[src/rtl/loader_pkg.sv]
// Shared types and default constants for the debug memory loader.
// Provides the FSM state enum, cache target enum and default header bytes.
package loader_pkg;

    typedef enum logic [2:0] {
        IDLE,
        ADDR,
        CNT,
        DATA,
        WRITE,
        VERIFY,
        TAIL
    } state_e;

    typedef enum logic {
        TGT_INST,
        TGT_DATA
    } target_e;

    localparam logic [7:0] DEF_HDR_INST       = 8'hA5;
    localparam logic [7:0] DEF_HDR_DATA       = 8'h5A;
    localparam int         DEF_RELEASE_CYCLES = 4;
    localparam int         DEF_RD_LAT         = 1;

endpackage

[src/rtl/loader_word_packer.sv]
// Assembles little-endian 32-bit words from a byte stream.
// Ports: clk, rst (sync, high), clear (idx->0), byte_en/byte_in (shift in),
//        word (registered), word_next (word incl. current byte), idx, word_valid (4th byte now).
module loader_word_packer (
    input  logic        clk,
    input  logic        rst,
    input  logic        clear,
    input  logic        byte_en,
    input  logic [7:0]  byte_in,
    output logic [31:0] word,
    output logic [31:0] word_next,
    output logic [1:0]  idx,
    output logic        word_valid
);

    // Bytes enter at the top so the first byte ends up as the LSB.
    assign word_next  = {byte_in, word[31:8]};
    assign word_valid = byte_en && (idx == 2'd3);

    always_ff @(posedge clk) begin
        if (rst) begin
            word <= '0;
            idx  <= '0;
        end else begin
            if (byte_en) begin
                word <= word_next;
            end
            if (clear) begin
                idx <= '0;
            end else if (byte_en) begin
                idx <= idx + 2'd1;
            end
        end
    end

endmodule

[src/rtl/debug_mem_loader.sv]
// Host byte-stream loader writing words into the core's inst/data caches via the debug port.
// Ports: clk, rst (sync, high), rx_data/rx_valid/rx_ready byte handshake,
//        ic_a2/ic_wd2/ic_we2/ic_rd2 and dc_a2/dc_wd2/dc_we2/dc_rd2 debug ports,
//        cpu_rst (core reset), busy (frame active), done (tail expired pulse), err (sticky).
// Option: define LOADER_VERIFY_EN to read back each written word and flag mismatches.
module debug_mem_loader
    import loader_pkg::*;
#(
    parameter logic [7:0] HDR_INST       = DEF_HDR_INST,
    parameter logic [7:0] HDR_DATA       = DEF_HDR_DATA,
    parameter int         RELEASE_CYCLES = DEF_RELEASE_CYCLES,
    parameter int         RD_LAT         = DEF_RD_LAT
) (
    input  logic        clk,
    input  logic        rst,
    input  logic [7:0]  rx_data,
    input  logic        rx_valid,
    output logic        rx_ready,
    output logic [31:0] ic_a2,
    output logic [31:0] ic_wd2,
    output logic [3:0]  ic_we2,
    input  logic [31:0] ic_rd2,
    output logic [31:0] dc_a2,
    output logic [31:0] dc_wd2,
    output logic [3:0]  dc_we2,
    input  logic [31:0] dc_rd2,
    output logic        cpu_rst,
    output logic        busy,
    output logic        done,
    output logic        err
);

    state_e      state, state_d;
    target_e     tgt;
    logic [31:0] addr;
    logic [15:0] remaining;
    logic [7:0]  tail_cnt;

    logic        acc;
    logic        is_hdr;
    logic        pk_en;
    logic        pk_clr;
    logic        pk_valid;
    logic [1:0]  pk_idx;
    logic [31:0] pk_word;
    logic [31:0] pk_next;
    logic        cnt_last;
    logic        last_word;
    logic        tail_end;
    logic        wr_strobe;
    logic        port_on;

    assign rx_ready  = (state == IDLE) || (state == ADDR) ||
                       (state == CNT)  || (state == DATA);
    assign acc       = rx_valid && rx_ready;
    assign is_hdr    = (rx_data == HDR_INST) || (rx_data == HDR_DATA);
    assign pk_en     = acc && (state != IDLE);
    assign cnt_last  = acc && (state == CNT) && (pk_idx == 2'd1);
    // Header restarts byte counting; the count field reuses the packer
    // for two bytes only, so it must be rewound before the first data byte.
    assign pk_clr    = (acc && (state == IDLE)) || cnt_last;
    assign last_word = (remaining == 16'd1);
    assign tail_end  = (tail_cnt == 8'(RELEASE_CYCLES - 1));

    assign busy      = (state != IDLE);
    assign cpu_rst   = rst || busy;
    // Gated by rst so an in-flight word is never committed in the reset cycle.
    assign wr_strobe = (state == WRITE) && !rst;
    assign port_on   = (state == WRITE) || (state == VERIFY);

    loader_word_packer u_packer (
        .clk        (clk),
        .rst        (rst),
        .clear      (pk_clr),
        .byte_en    (pk_en),
        .byte_in    (rx_data),
        .word       (pk_word),
        .word_next  (pk_next),
        .idx        (pk_idx),
        .word_valid (pk_valid)
    );

`ifdef LOADER_VERIFY_EN
    logic [7:0]  lat_cnt;
    logic        lat_end;
    logic [31:0] rd_sel;

    assign lat_end = (lat_cnt == 8'(RD_LAT - 1));
    assign rd_sel  = (tgt == TGT_INST) ? ic_rd2 : dc_rd2;
`else
    logic [31:0] unused_rd;
    assign unused_rd = ic_rd2 ^ dc_rd2 ^ 32'(RD_LAT);
`endif

    always_comb begin
        state_d = state;
        done    = 1'b0;
        unique case (state)
            IDLE: begin
                if (acc && is_hdr) state_d = ADDR;
            end
            ADDR: begin
                if (pk_valid) state_d = CNT;
            end
            CNT: begin
                if (cnt_last) begin
                    state_d = (pk_next[31:16] == 16'd0) ? TAIL : DATA;
                end
            end
            DATA: begin
                if (pk_valid) state_d = WRITE;
            end
            WRITE: begin
`ifdef LOADER_VERIFY_EN
                state_d = VERIFY;
`else
                state_d = last_word ? TAIL : DATA;
`endif
            end
`ifdef LOADER_VERIFY_EN
            VERIFY: begin
                if (lat_end) state_d = last_word ? TAIL : DATA;
            end
`endif
            TAIL: begin
                if (tail_end) begin
                    done    = 1'b1;
                    state_d = IDLE;
                end
            end
            default: state_d = IDLE;
        endcase
    end

    always_comb begin
        ic_a2  = '0;
        ic_wd2 = '0;
        ic_we2 = '0;
        dc_a2  = '0;
        dc_wd2 = '0;
        dc_we2 = '0;
        if (port_on) begin
            if (tgt == TGT_INST) begin
                ic_a2  = addr;
                ic_wd2 = (state == WRITE) ? pk_word : 32'd0;
                ic_we2 = {4{wr_strobe}};
            end else begin
                dc_a2  = addr;
                dc_wd2 = (state == WRITE) ? pk_word : 32'd0;
                dc_we2 = {4{wr_strobe}};
            end
        end
    end

    always_ff @(posedge clk) begin
        if (rst) begin
            state     <= IDLE;
            tgt       <= TGT_INST;
            addr      <= '0;
            remaining <= '0;
            tail_cnt  <= '0;
            err       <= 1'b0;
        end else begin
            state    <= state_d;
            tail_cnt <= (state == TAIL) ? tail_cnt + 8'd1 : 8'd0;
            if (state == IDLE && acc) begin
                if (is_hdr) begin
                    tgt <= (rx_data == HDR_INST) ? TGT_INST : TGT_DATA;
                    err <= 1'b0;
                end else begin
                    err <= 1'b1;
                end
            end
            if (state == ADDR && pk_valid) begin
                addr <= pk_next & 32'hFFFF_FFFC;
            end
            if (cnt_last) begin
                remaining <= pk_next[31:16];
            end
`ifdef LOADER_VERIFY_EN
            // Address advances only after read-back so VERIFY sees the written location.
            if (state == VERIFY && lat_end) begin
                if (rd_sel != pk_word) err <= 1'b1;
                addr      <= addr + 32'd4;
                remaining <= remaining - 16'd1;
            end
`else
            if (state == WRITE) begin
                addr      <= addr + 32'd4;
                remaining <= remaining - 16'd1;
            end
`endif
        end
    end

`ifdef LOADER_VERIFY_EN
    always_ff @(posedge clk) begin
        if (rst) begin
            lat_cnt <= '0;
        end else if (state == VERIFY) begin
            lat_cnt <= lat_cnt + 8'd1;
        end else begin
            lat_cnt <= '0;
        end
    end
`endif

endmodule

[config.mk]
export PLATFORM = asap7
export DESIGN_NAME = debug_mem_loader
export DESIGN_NICKNAME = d
export VERILOG_FILES = /design/src/rtl/loader_pkg.sv /design/src/rtl/loader_word_packer.sv /design/src/rtl/debug_mem_loader.sv
export SDC_FILE = /design/constraint.sdc
export NUM_CORES = 1
export LEC_CHECK = 0
export BUFFER_PORTS_ARGS = -buffer_cell BUFx3_ASAP7_75t_R
export CAP_MARGIN = 20
export CORE_ASPECT_RATIO = 0.6
export CORE_MARGIN = 1
export CORE_UTILIZATION = 40
export CORNER = TC
export DETAILED_ROUTE_END_ITERATION = 6
export GPL_ROUTABILITY_DRIVEN = 1
export PLACE_DENSITY = 0.79
export SLEW_MARGIN = 10
export SYNTH_ARGS = -nofsm -noshare
export SYNTH_HDL_FRONTEND = slang
export SYNTH_SLANG_ARGS = --single-unit
[constraint.sdc]
# times in ps, capacitances in fF
create_clock -name clk -period 300 [get_ports clk]
set_clock_uncertainty 15 [all_clocks]
set_input_delay 15 -clock clk [delete_from_list [all_inputs] [get_ports clk]]
set_output_delay 15 -clock clk [all_outputs]
set_load 10 [all_outputs]
==> results of run 1 <==
[logic make-up after synthesis]
kind of cell,count (synthesis)
buffers and inverters,131
AND/OR/NAND/NOR,340
other,1
flip-flops,93
AO/OA/AOI/OAI,181
XOR/XNOR,6
[power breakdown]
part	total, mW	internal, mW	switching (mW)
logic	0.0341	0.0116	0.0223
clock network	0.254	0.103	0.152
registers	0.365	0.364	0.000555
[cell usage after synthesis (16+ instances only)]
master      n  share of area
NOR2x1    149           0.15
OR4x1      22          0.025
OA211x2    41          0.054
AOI21x1    26          0.034
BUFx2      67          0.055
AND4x1     17          0.019
OR3x1      48          0.047
AND2x2     16          0.016
OR2x2      16          0.016
DFFHQNx1   93           0.30
OA21x2     30          0.034
AO21x1     29          0.028
INVx1      55          0.027
AO32x1     16          0.021
AND3x1     24          0.024
NAND2x1    31          0.030
[timing repair]
item / 4_1_cts / 5_1_grt
endpoints found under the hold margin: 42 / 0
hold buffers: 25 / 0
setup buffers: 17 / 12
resized for setup: 213 / 102
setup endpoints to repair: 146 / 176
gates cloned: 6 / 5
pin swaps: 12 / 26
[state kept, by name, indices dropped and copies added (netlist names)]
name,cells
u_packer.word,32
addr,30
remaining,16
tail_cnt,8
state,3
u_packer.idx,2
err,1
tgt,1
[area by class of cell]
type,count,area (µm²)
Tap cell,84,2.449
Sequential cell,93,27.18
Clock buffer,10,1.356
Tie cell,4,0.1750
Fill cell,951,85.38
Inverter,55,2.464
Multi-Input combinational cell,529,61.27
Timing Repair Buffer,305,36.41
Clock inverter,6,1.327
[layer usage]
layer  vias up  track usage  part of all wire
M7           -    0.0008117                 0
M6           0    0.0004279                 0
M5           0      0.02474             0.033
M1        3113            -                 -
M4         118      0.04209              0.16
M2        4528       0.2725              0.36
M3         827       0.2076              0.45
[stage by stage]
| step | TNS [ps] | cells | power [mW] | area (µm²) |
|---|---|---|---|---|
| finish | -3791 | 1086 | 0.6533 | 132.6 |
| global route | -4523 | 1086 | 0.6635 | 132.6 |
| CTS | -3308 | 1070 | 0.6503 | 127.4 |
| detailed placement | -18.25 | 1006 | 0.4090 | 114.0 |
| global placement | -9.102 | 1006 | 0.4089 | 114.0 |
| floorplan | -627.2 | 755 | 0.4010 | 96.20 |
[critical path: cells and delay by family, from the launching register on]
| family | cells | cell delay, ps |
|---|---|---|
| buffers and inverters | 4 | 100 |
| DFF | 1 | 75 |
| and+or+nand+nor | 2 | 56 |
[worst max-delay path by stage]
stage	to	slack (ps)	cells after the start
4_1_cts	dc_a2[10]	-31	5
3_3_place_gp	addr[27]	-6	5
6_report	ic_wd2[9]	-34	6
5_1_grt	ic_wd2[9]	-41	6
3_5_place_dp	addr[27]	-9	5
2_1_floorplan	addr[26]	-18	6
==> flow_summary_export.csv, run 1 <==
group,metric,value,unit
synthesis,synth_cell_type_count,36,
hold_path,worstHoldStart,"rx_data[1]",
job,maxCapViolCount,0,
drt,ant_nets,0,
clock_tree,htreeDepth,3,
synthesis,synthCells,752,
place,place_congestion,0.6030,
synthesis,synthArstFlopShare,0,
synthesis,synth_comb_area_leader,"simple AND/OR/NAND/NOR gates",
grt,grt_pass1_vias,7574,
sta,hold_viol_final,0,
grt,overflow,0,
worst_setup_path,r2r_setup_slack,-3,ps
worst_setup_path,cp_max_fo,7,
floorplan,num_rows,42,
synthesis,synth_xor_area_frac,0.01080,
worst_setup_path,cp.arrival,304,ps
drt,drc_errors,0,
synthesis,synth_area,89.13,µm²
floorplan,die_h,13.56,µm
synthesis,ys_warn_count,1,
drt,avgViaCountPerCell,7.906,
worst_setup_path,crit_required,270,ps
layout,layout_commonest_cell,"BUFx6f",
worst_setup_path,r2r_cells,7,
hold_path,worstHoldPathType,"primary input to flip-flop",
floorplan,dieArea,288.5,µm²
worst_setup_path,slowest_stage,"DFFHQNx2",
hold_path,whs_path_depth,4,
clock_tree,cts-root-buf,"BUFx4",
drt,vias,8586,
worst_setup_path,r2r-start,"state[1]",
run_status,status,"complete, but fails checks",
synthesis,ys_seq_area_frac,0.3043,
power_and_ir_drop,ir_worst_vdd,3.019,mV
layout,diodes,0,
power_and_ir_drop,cellPowerDensity,4926,nW/µm²
clock_tree,cts_buffers,9,
sta,max_freq,2991,MHz
layout,mostFrequentLayoutCells,"129 x BUFx6f, 125 x BUFx3, 112 x NOR2x2",
drt,route.m4.wl,449,µm
synthesis,synthAdderAreaFrac,0,
clock_tree,clk_pin_slew_worst_paths,33,ps
layout,area_growth,48.80,%
drt,dr_wl_m3,1.249,mm
sta,whs,2.036,ps
sta,fin_crit,334.3,ps
layout,nNetsFinal,1072,
worst_setup_path,cp_common_cell,"BUFx6f",
sta,worst_slack,-34.34,ps
worst_setup_path,cp_slowest_stage_delay,75,ps
floorplan,initial_utilization,0.4088,
drt,routed_wl,2.804,mm
worst_setup_path,setup.worst_path.class,"flip-flop to output pin",
drt,wl_m2,1.011,mm
sta,finalSetupViolCount,138,
clock_tree,clock_path_buffers,2,
worst_setup_path,r2r-end,"addr[24]",
grt,grt.total_usage,0.1122,
sta,rsz0062_at_grt,"yes",
grt,grt_max_degree,60,
layout,drive_gt1_frac,0.5709,
synthesis,synth_seq_cells,93,
floorplan,core_area,218.0,µm²
sta,timing.final.crit_share,1.114,
place,port-buffer-count,147,
drt,drt_iter0_drc,227,
floorplan,io_pins,216,
clock_tree,tritoncts,"done",
place,post-dp-hpwl,1.917,mm
layout,final_util,0.6083,
run_status,violations,"negative setup slack",
hold_path,holdPathEnd,"u_packer.word[25]",
synthesis,synthSimpleGateAreaFrac,0.3476,
place,place_ws,-8.889,ps
worst_setup_path,end_kind,"output pin",
synthesis,synth_compound_area_frac,0.2436,
grt,grt_pass1_wl,4.088,mm
synthesis,syn_area_per_cell,0.1185,µm²
sta,drv_slew,0,
worst_setup_path,timing.critical_path.from_type,"flip-flop",
synthesis,synthFlopType,"DFFHQNx1",
clock_tree,numClockSinks,93,
sta,worst_slew_pin_slew,94.67,ps
power_and_ir_drop,p_leak,174.5,nW
drt,avgRoutedWirePerCell,2.582,µm
floorplan,die_w,21.27,µm
worst_setup_path,cp_cell_sequence,"BUFx6f > OR3x2 > BUFx6f > BUFx12f > NOR2x1 > BUFx6f",
sta,slew_headroom,0.7042,
worst_setup_path,crit_start,"state[2]",
drt,first_pass_iters,4,
clock_tree,clock_latency,71,ps
Power figures use the tool's default switching activity.
==> run 2: changes to the inputs <==
Clock period 300 ps to 270 ps, I/O delays scaled along.
==> run 2 against run 1 <==
Effect of this change: the flow still finishes with violations (negative setup slack); wire length up 10%; non-clock buffer count grew 87; die area unchanged; worst hold slack better by 2.1 ps; count of clock-buffer cells in the layout unchanged; critical path depth is 1 higher; power increased by 8.9%; combinational power increased by 23%; design area rose by 11%; sequential power rose by 11%; flip-flop and latch count did not move.
==> flow_summary_export.csv, run 2 (synthesized netlist as in run 1, its figures left out) <==
group,metric,value,unit
layout,mostFrequentLayoutCells,"181 x BUFx6f, 149 x BUFx3, 128 x NOR2x2",
clock_tree,tritoncts,"done",
grt,grt_pass1_vias,7990,
worst_setup_path,crit_buf_inv,4,
layout,area_growth,65.51,%
sta,max_freq,2881,MHz
clock_tree,cts_buffers,9,
worst_setup_path,cp_top_family,"buffers and inverters",
worst_setup_path,worst-path-stages,7,
sta,rsz0062_at_grt,"yes",
worst_setup_path,r2r_cells,5,
worst_setup_path,end_kind,"output pin",
grt,overflow,0,
worst_setup_path,r2r_setup_slack,-39,ps
sta,finalSetupViolCount,219,
clock_tree,numClockSinks,93,
sta,setup_tns,-11016,ps
floorplan,dieArea,288.5,µm²
sta,hold_viol_final,0,
sta,worst_slack,-77.07,ps
layout,drive_gt1_frac,0.6330,
grt,grt_pass1_wl,4.448,mm
clock_tree,clk_pin_slew_worst_paths,33,ps
place,port-buffer-count,147,
layout,layout_commonest_cell,"BUFx6f",
drt,drt_iter0_drc,286,
floorplan,die_w,21.27,µm
grt,grt_max_degree,60,
floorplan,num_rows,42,
run_status,violations,"negative setup slack",
clock_tree,clock_latency,71,ps
power_and_ir_drop,cellPowerDensity,4824,nW/µm²
job,maxCapViolCount,0,
run_status,status,"complete, but fails checks",
drt,first_pass_iters,6,
hold_path,worstHoldPathType,"primary input to flip-flop",
floorplan,die_h,13.56,µm
floorplan,initial_utilization,0.4088,
sta,fin_crit,347.1,ps
worst_setup_path,setup.worst_path.class,"flip-flop to output pin",
worst_setup_path,r2r-start,"addr[10]",
hold_path,worstHoldStart,"rx_data[7]",
hold_path,holdPathEnd,"u_packer.word[31]",
drt,ant_nets,0,
worst_setup_path,timing.critical_path.from_type,"flip-flop",
worst_setup_path,crit_required,242,ps
worst_setup_path,cp.arrival,319,ps
worst_setup_path,cp_cell_sequence,"NAND2x1 > BUFx3 > OR3x1 > BUFx6f > BUFx6f > NOR2x1 > BUFx6f",
worst_setup_path,r2r-end,"addr[21]",
worst_setup_path,slowest_stage,"DFFHQNx1",
drt,avgRoutedWirePerCell,2.631,µm
drt,routed_wl,3.089,mm
sta,drv_slew,0,
sta,timing.final.crit_share,1.285,
drt,drc_errors,0,
clock_tree,htreeDepth,3,
power_and_ir_drop,ir_worst_vdd,2.846,mV
sta,whs,4.166,ps
worst_setup_path,cp_common_cell,"BUFx6f",
layout,top_register,"u_packer.word",
drt,avgViaCountPerCell,7.805,
floorplan,io_pins,216,
worst_setup_path,cp_slowest_stage_delay,71,ps
layout,nNetsFinal,1160,
hold_path,whs_path_depth,4,
power_and_ir_drop,p_leak,212.3,nW
place,place_congestion,0.5993,
floorplan,core_area,218.0,µm²
worst_setup_path,cp_max_fo,8,
grt,grt.total_usage,0.1228,
place,post-dp-hpwl,2.047,mm
clock_tree,clock_path_buffers,2,
sta,worst_slew_pin_slew,96.25,ps
layout,diodes,0,
drt,vias,9163,
layout,largest_reg_flops,32,
layout,largestRegisters,"u_packer.word x32, addr x30, remaining x16",
clock_tree,cts-root-buf,"BUFx4",
sta,slew_headroom,0.6992,
## run 2: what timing repair did
action / in CTS / in global routing
setup endpoints to repair: 176 / 217
setup buffers: 26 / 34
pin swaps: 75 / 49
gates resized for setup: 356 / 56
hold endpoints to repair: 49 / 0
hold buffers: 27 / 0
gates cloned: 5 / 2
## run 2: layout make-up
class | count | area [µm²]
Clock buffer | 10 | 1.123
Clock inverter | 6 | 1.371
Fill cell | 863 | 70.48
Inverter | 55 | 2.552
Multi-Input combinational cell | 530 | 63.50
Sequential cell | 93 | 27.13
Tap cell | 84 | 2.449
Tie cell | 4 | 0.1750
Timing Repair Buffer | 392 | 49.22
## run 2: per-layer routing
| layer | GRT usage | share of wire | up-vias | wire length [µm] |
|---|---|---|---|---|
| M4 | 0.04383 | 0.15 | 130 | 456 |
| M2 | 0.2882 | 0.35 | 4797 | 1077 |
| M5 | 0.02431 | 0.031 | 2 | 95 |
| M3 | 0.2405 | 0.47 | 945 | 1460 |
| M6 | 0 | 0 | 0 | 0 |
| M1 | - | - | 3289 | - |
| M7 | 0 | 0 | - | 0 |
## run 2: where the power goes
group          internal (mW)  switching, mW
Combinational         0.0155         0.0262
Sequential             0.405       0.000633
Clock                 0.0941          0.170
## run 2: per-stage QoR
stage,power [mW],utilization,instances,cell area (µm²),worst slack (ps)
floorplan,0.4463,-,755,100.1,-44.63
global placement,0.4554,0.5603,1071,122.1,-27.15
detailed placement,0.4557,0.5603,1071,122.1,-31.07
CTS,0.7076,0.6524,1144,142.2,-67.23
global route,0.7231,0.6767,1174,147.5,-81.69
finish,0.7116,0.6767,1174,147.5,-77.07
## run 2: worst register-to-register path, delay by kind of cell (launching register included)
| family | cells | stage delay, ps |
|---|---|---|
| AO/OA/AOI/OAI | 2 | 42 |
| flip-flops | 1 | 61 |
| AND/OR/NAND/NOR | 3 | 174 |
## run 2: worst max-delay path by stage
stage / start / to
detailed placement: addr[10] / addr[27]
CTS: state[1] / ic_wd2[22]
floorplan: addr[3] / addr[26]
global route: state[1] / ic_wd2[0]
finish: state[1] / ic_wd2[0]
global placement: addr[10] / addr[27]
==> run 3: changes to the inputs <==
Settings changed: RECOVER_POWER from default to 100.
==> run 3 against run 2 <==
Effect of this change: the run still ends with negative setup slack unresolved; flip-flop and latch count unchanged; register-to-register slack is essentially flat; clock power is essentially flat; combinational power barely moved; first-iteration DRC count up 1.7%; design area barely moved; worst hold slack improved by 0.34 ps; die area stayed put; setup slack better by 1.2 ps; cell count did not move; wire length about the same; utilization is essentially flat.
==> flow_summary_export.csv, run 3 (synthesized netlist as in run 1, its figures left out) <==
group,metric,value,unit
run_status,status,"complete, but fails checks",
run_status,violations,"negative setup slack",
grt,grt_max_degree,60,
layout,mostFrequentLayoutCells,"181 x BUFx6f, 148 x BUFx3, 128 x NOR2x2",
drt,avgViaCountPerCell,7.801,
worst_setup_path,end_kind,"output pin",
drt,routed_wl,3.092,mm
clock_tree,clk_pin_slew_worst_paths,32,ps
clock_tree,clock_latency,71,ps
worst_setup_path,cp.arrival,317,ps
floorplan,initial_utilization,0.4088,
clock_tree,clock_path_buffers,2,
layout,largestRegisters,"u_packer.word x32, addr x30, remaining x16",
clock_tree,tritoncts,"done",
worst_setup_path,r2r_cells,5,
layout,layout_commonest_cell,"BUFx6f",
place,port-buffer-count,147,
layout,area_growth,65.50,%
layout,largest_reg_flops,32,
place,post-dp-hpwl,2.047,mm
place,place_congestion,0.5993,
grt,grt_pass1_vias,7990,
floorplan,num_rows,42,
sta,slew_headroom,0.6998,
power_and_ir_drop,ir_worst_vdd,2.846,mV
worst_setup_path,r2r-end,"addr[21]",
sta,whs,4.504,ps
sta,drv_slew,0,
floorplan,io_pins,216,
floorplan,dieArea,288.5,µm²
clock_tree,cts-root-buf,"BUFx4",
hold_path,whs_path_depth,4,
place,place_inst,1071,
power_and_ir_drop,cellPowerDensity,4825,nW/µm²
grt,overflow,0,
sta,hold_viol_final,0,
worst_setup_path,timing.critical_path.from_type,"flip-flop",
drt,ant_nets,0,
grt,grt_pass1_wl,4.448,mm
sta,rsz0062_at_grt,"yes",
drt,drt_iter0_drc,291,
layout,top_register,"u_packer.word",
job,maxCapViolCount,0,
hold_path,worstHoldStart,"rx_data[6]",
layout,nNetsFinal,1160,
hold_path,holdPathEnd,"u_packer.word[30]",
grt,grt.total_usage,0.1228,
drt,avgRoutedWirePerCell,2.634,µm
clock_tree,cts_buffers,9,
sta,max_freq,2892,MHz
sta,fin_crit,345.8,ps
drt,drc_errors,0,
layout,diodes,0,
sta,worst_slew_pin_slew,96.06,ps
drt,first_pass_iters,6,
sta,timing.final.crit_share,1.281,
worst_setup_path,crit_required,242,ps
worst_setup_path,cp_max_fo,8,
clock_tree,htreeDepth,3,
worst_setup_path,setup.worst_path.class,"flip-flop to output pin",
hold_path,worstHoldPathType,"primary input to flip-flop",
layout,n_fill_cell,863,
sta,finalSetupViolCount,218,
drt,vias,9158,
floorplan,core_area,218.0,µm²
layout,drive_gt1_frac,0.6330,
layout,fin_cells,1174,
sta,worst_slack,-75.83,ps
floorplan,die_h,13.56,µm
floorplan,die_w,21.27,µm
power_and_ir_drop,p_leak,212.3,nW
worst_setup_path,r2r_setup_slack,-39,ps
clock_tree,numClockSinks,93,
worst_setup_path,r2r-start,"addr[10]",
run 3: cell count changes in the layout (fill, tap and decap cells not counted):
cell | before | now
BUFx2 | 28 | 29
BUFx3 | 149 | 148
run 3: worst max path at each step:
stage              from    endpoint  slack, ps
4_1_cts        state[1]  ic_wd2[22]        -67
3_3_place_gp   addr[10]    addr[27]        -27
5_1_grt        state[1]   ic_wd2[0]        -82
3_5_place_dp   addr[10]    addr[27]        -31
6_report       state[1]   ic_wd2[0]        -76
2_1_floorplan   addr[3]    addr[26]        -45
run 3: worst max-delay path, cell delays in order, from the launching register on:
cell      delay, ps
DFFHQNx1         71
NAND2x1          19
BUFx3            24
OR3x1            33
BUFx6f           28
BUFx6f           28
NOR2x1           14
BUFx6f           26
run 3: area by class of cell:
type | instances | area, µm² | share of cell area
Multi-Input combinational cell | 530 | 63.50 | 0.4305
Inverter | 55 | 2.552 | 0.01730
Clock buffer | 10 | 1.123 | 0.007611
Timing Repair Buffer | 392 | 49.21 | 0.3336
Tap cell | 84 | 2.449 | 0.01661
Tie cell | 4 | 0.1750 | 0.001186
Sequential cell | 93 | 27.13 | 0.1839
Clock inverter | 6 | 1.371 | 0.009291
run 3: routing by layer:
layer  vias to the layer above  GRT usage  wire length [µm]
M6                           0          0                 0
M1                        3289          -                 -
M4                         128    0.04383               457
M3                         951     0.2405              1465
M7                           -          0                 0
M5                           2    0.02431                92
M2                        4788     0.2882              1076
run 3: metrics by stage:
step	area (µm²)	total power [mW]	utilization	setup slack, ps	setup TNS (ps)
after floorplan	100.1	0.4463	-	-44.63	-2165
after global placement	122.1	0.4554	0.5603	-27.15	-725.0
after detailed placement	122.1	0.4557	0.5603	-31.07	-863.9
after CTS	142.2	0.7076	0.6524	-67.23	-8300
after global routing	147.5	0.7230	0.6766	-81.69	-12135
final	147.5	0.7117	0.6766	-75.83	-10846
run 3: power by group:
group	internal, mW	total (mW)	switching (mW)
registers	0.405	0.405	0.000633
clock network	0.0941	0.265	0.170
logic	0.0154	0.0419	0.0263
total	0.514	0.712	0.197
run 3: repair_timing:
| action | CTS | global route |
|---|---|---|
| cloned | 5 | 2 |
| setup buffers | 26 | 34 |
| hold buffers | 27 | 0 |
| hold endpoints to repair | 49 | 0 |
| gates resized for setup | 356 | 56 |
| pin swaps | 75 | 49 |
| endpoints found under the setup margin | 176 | 217 |
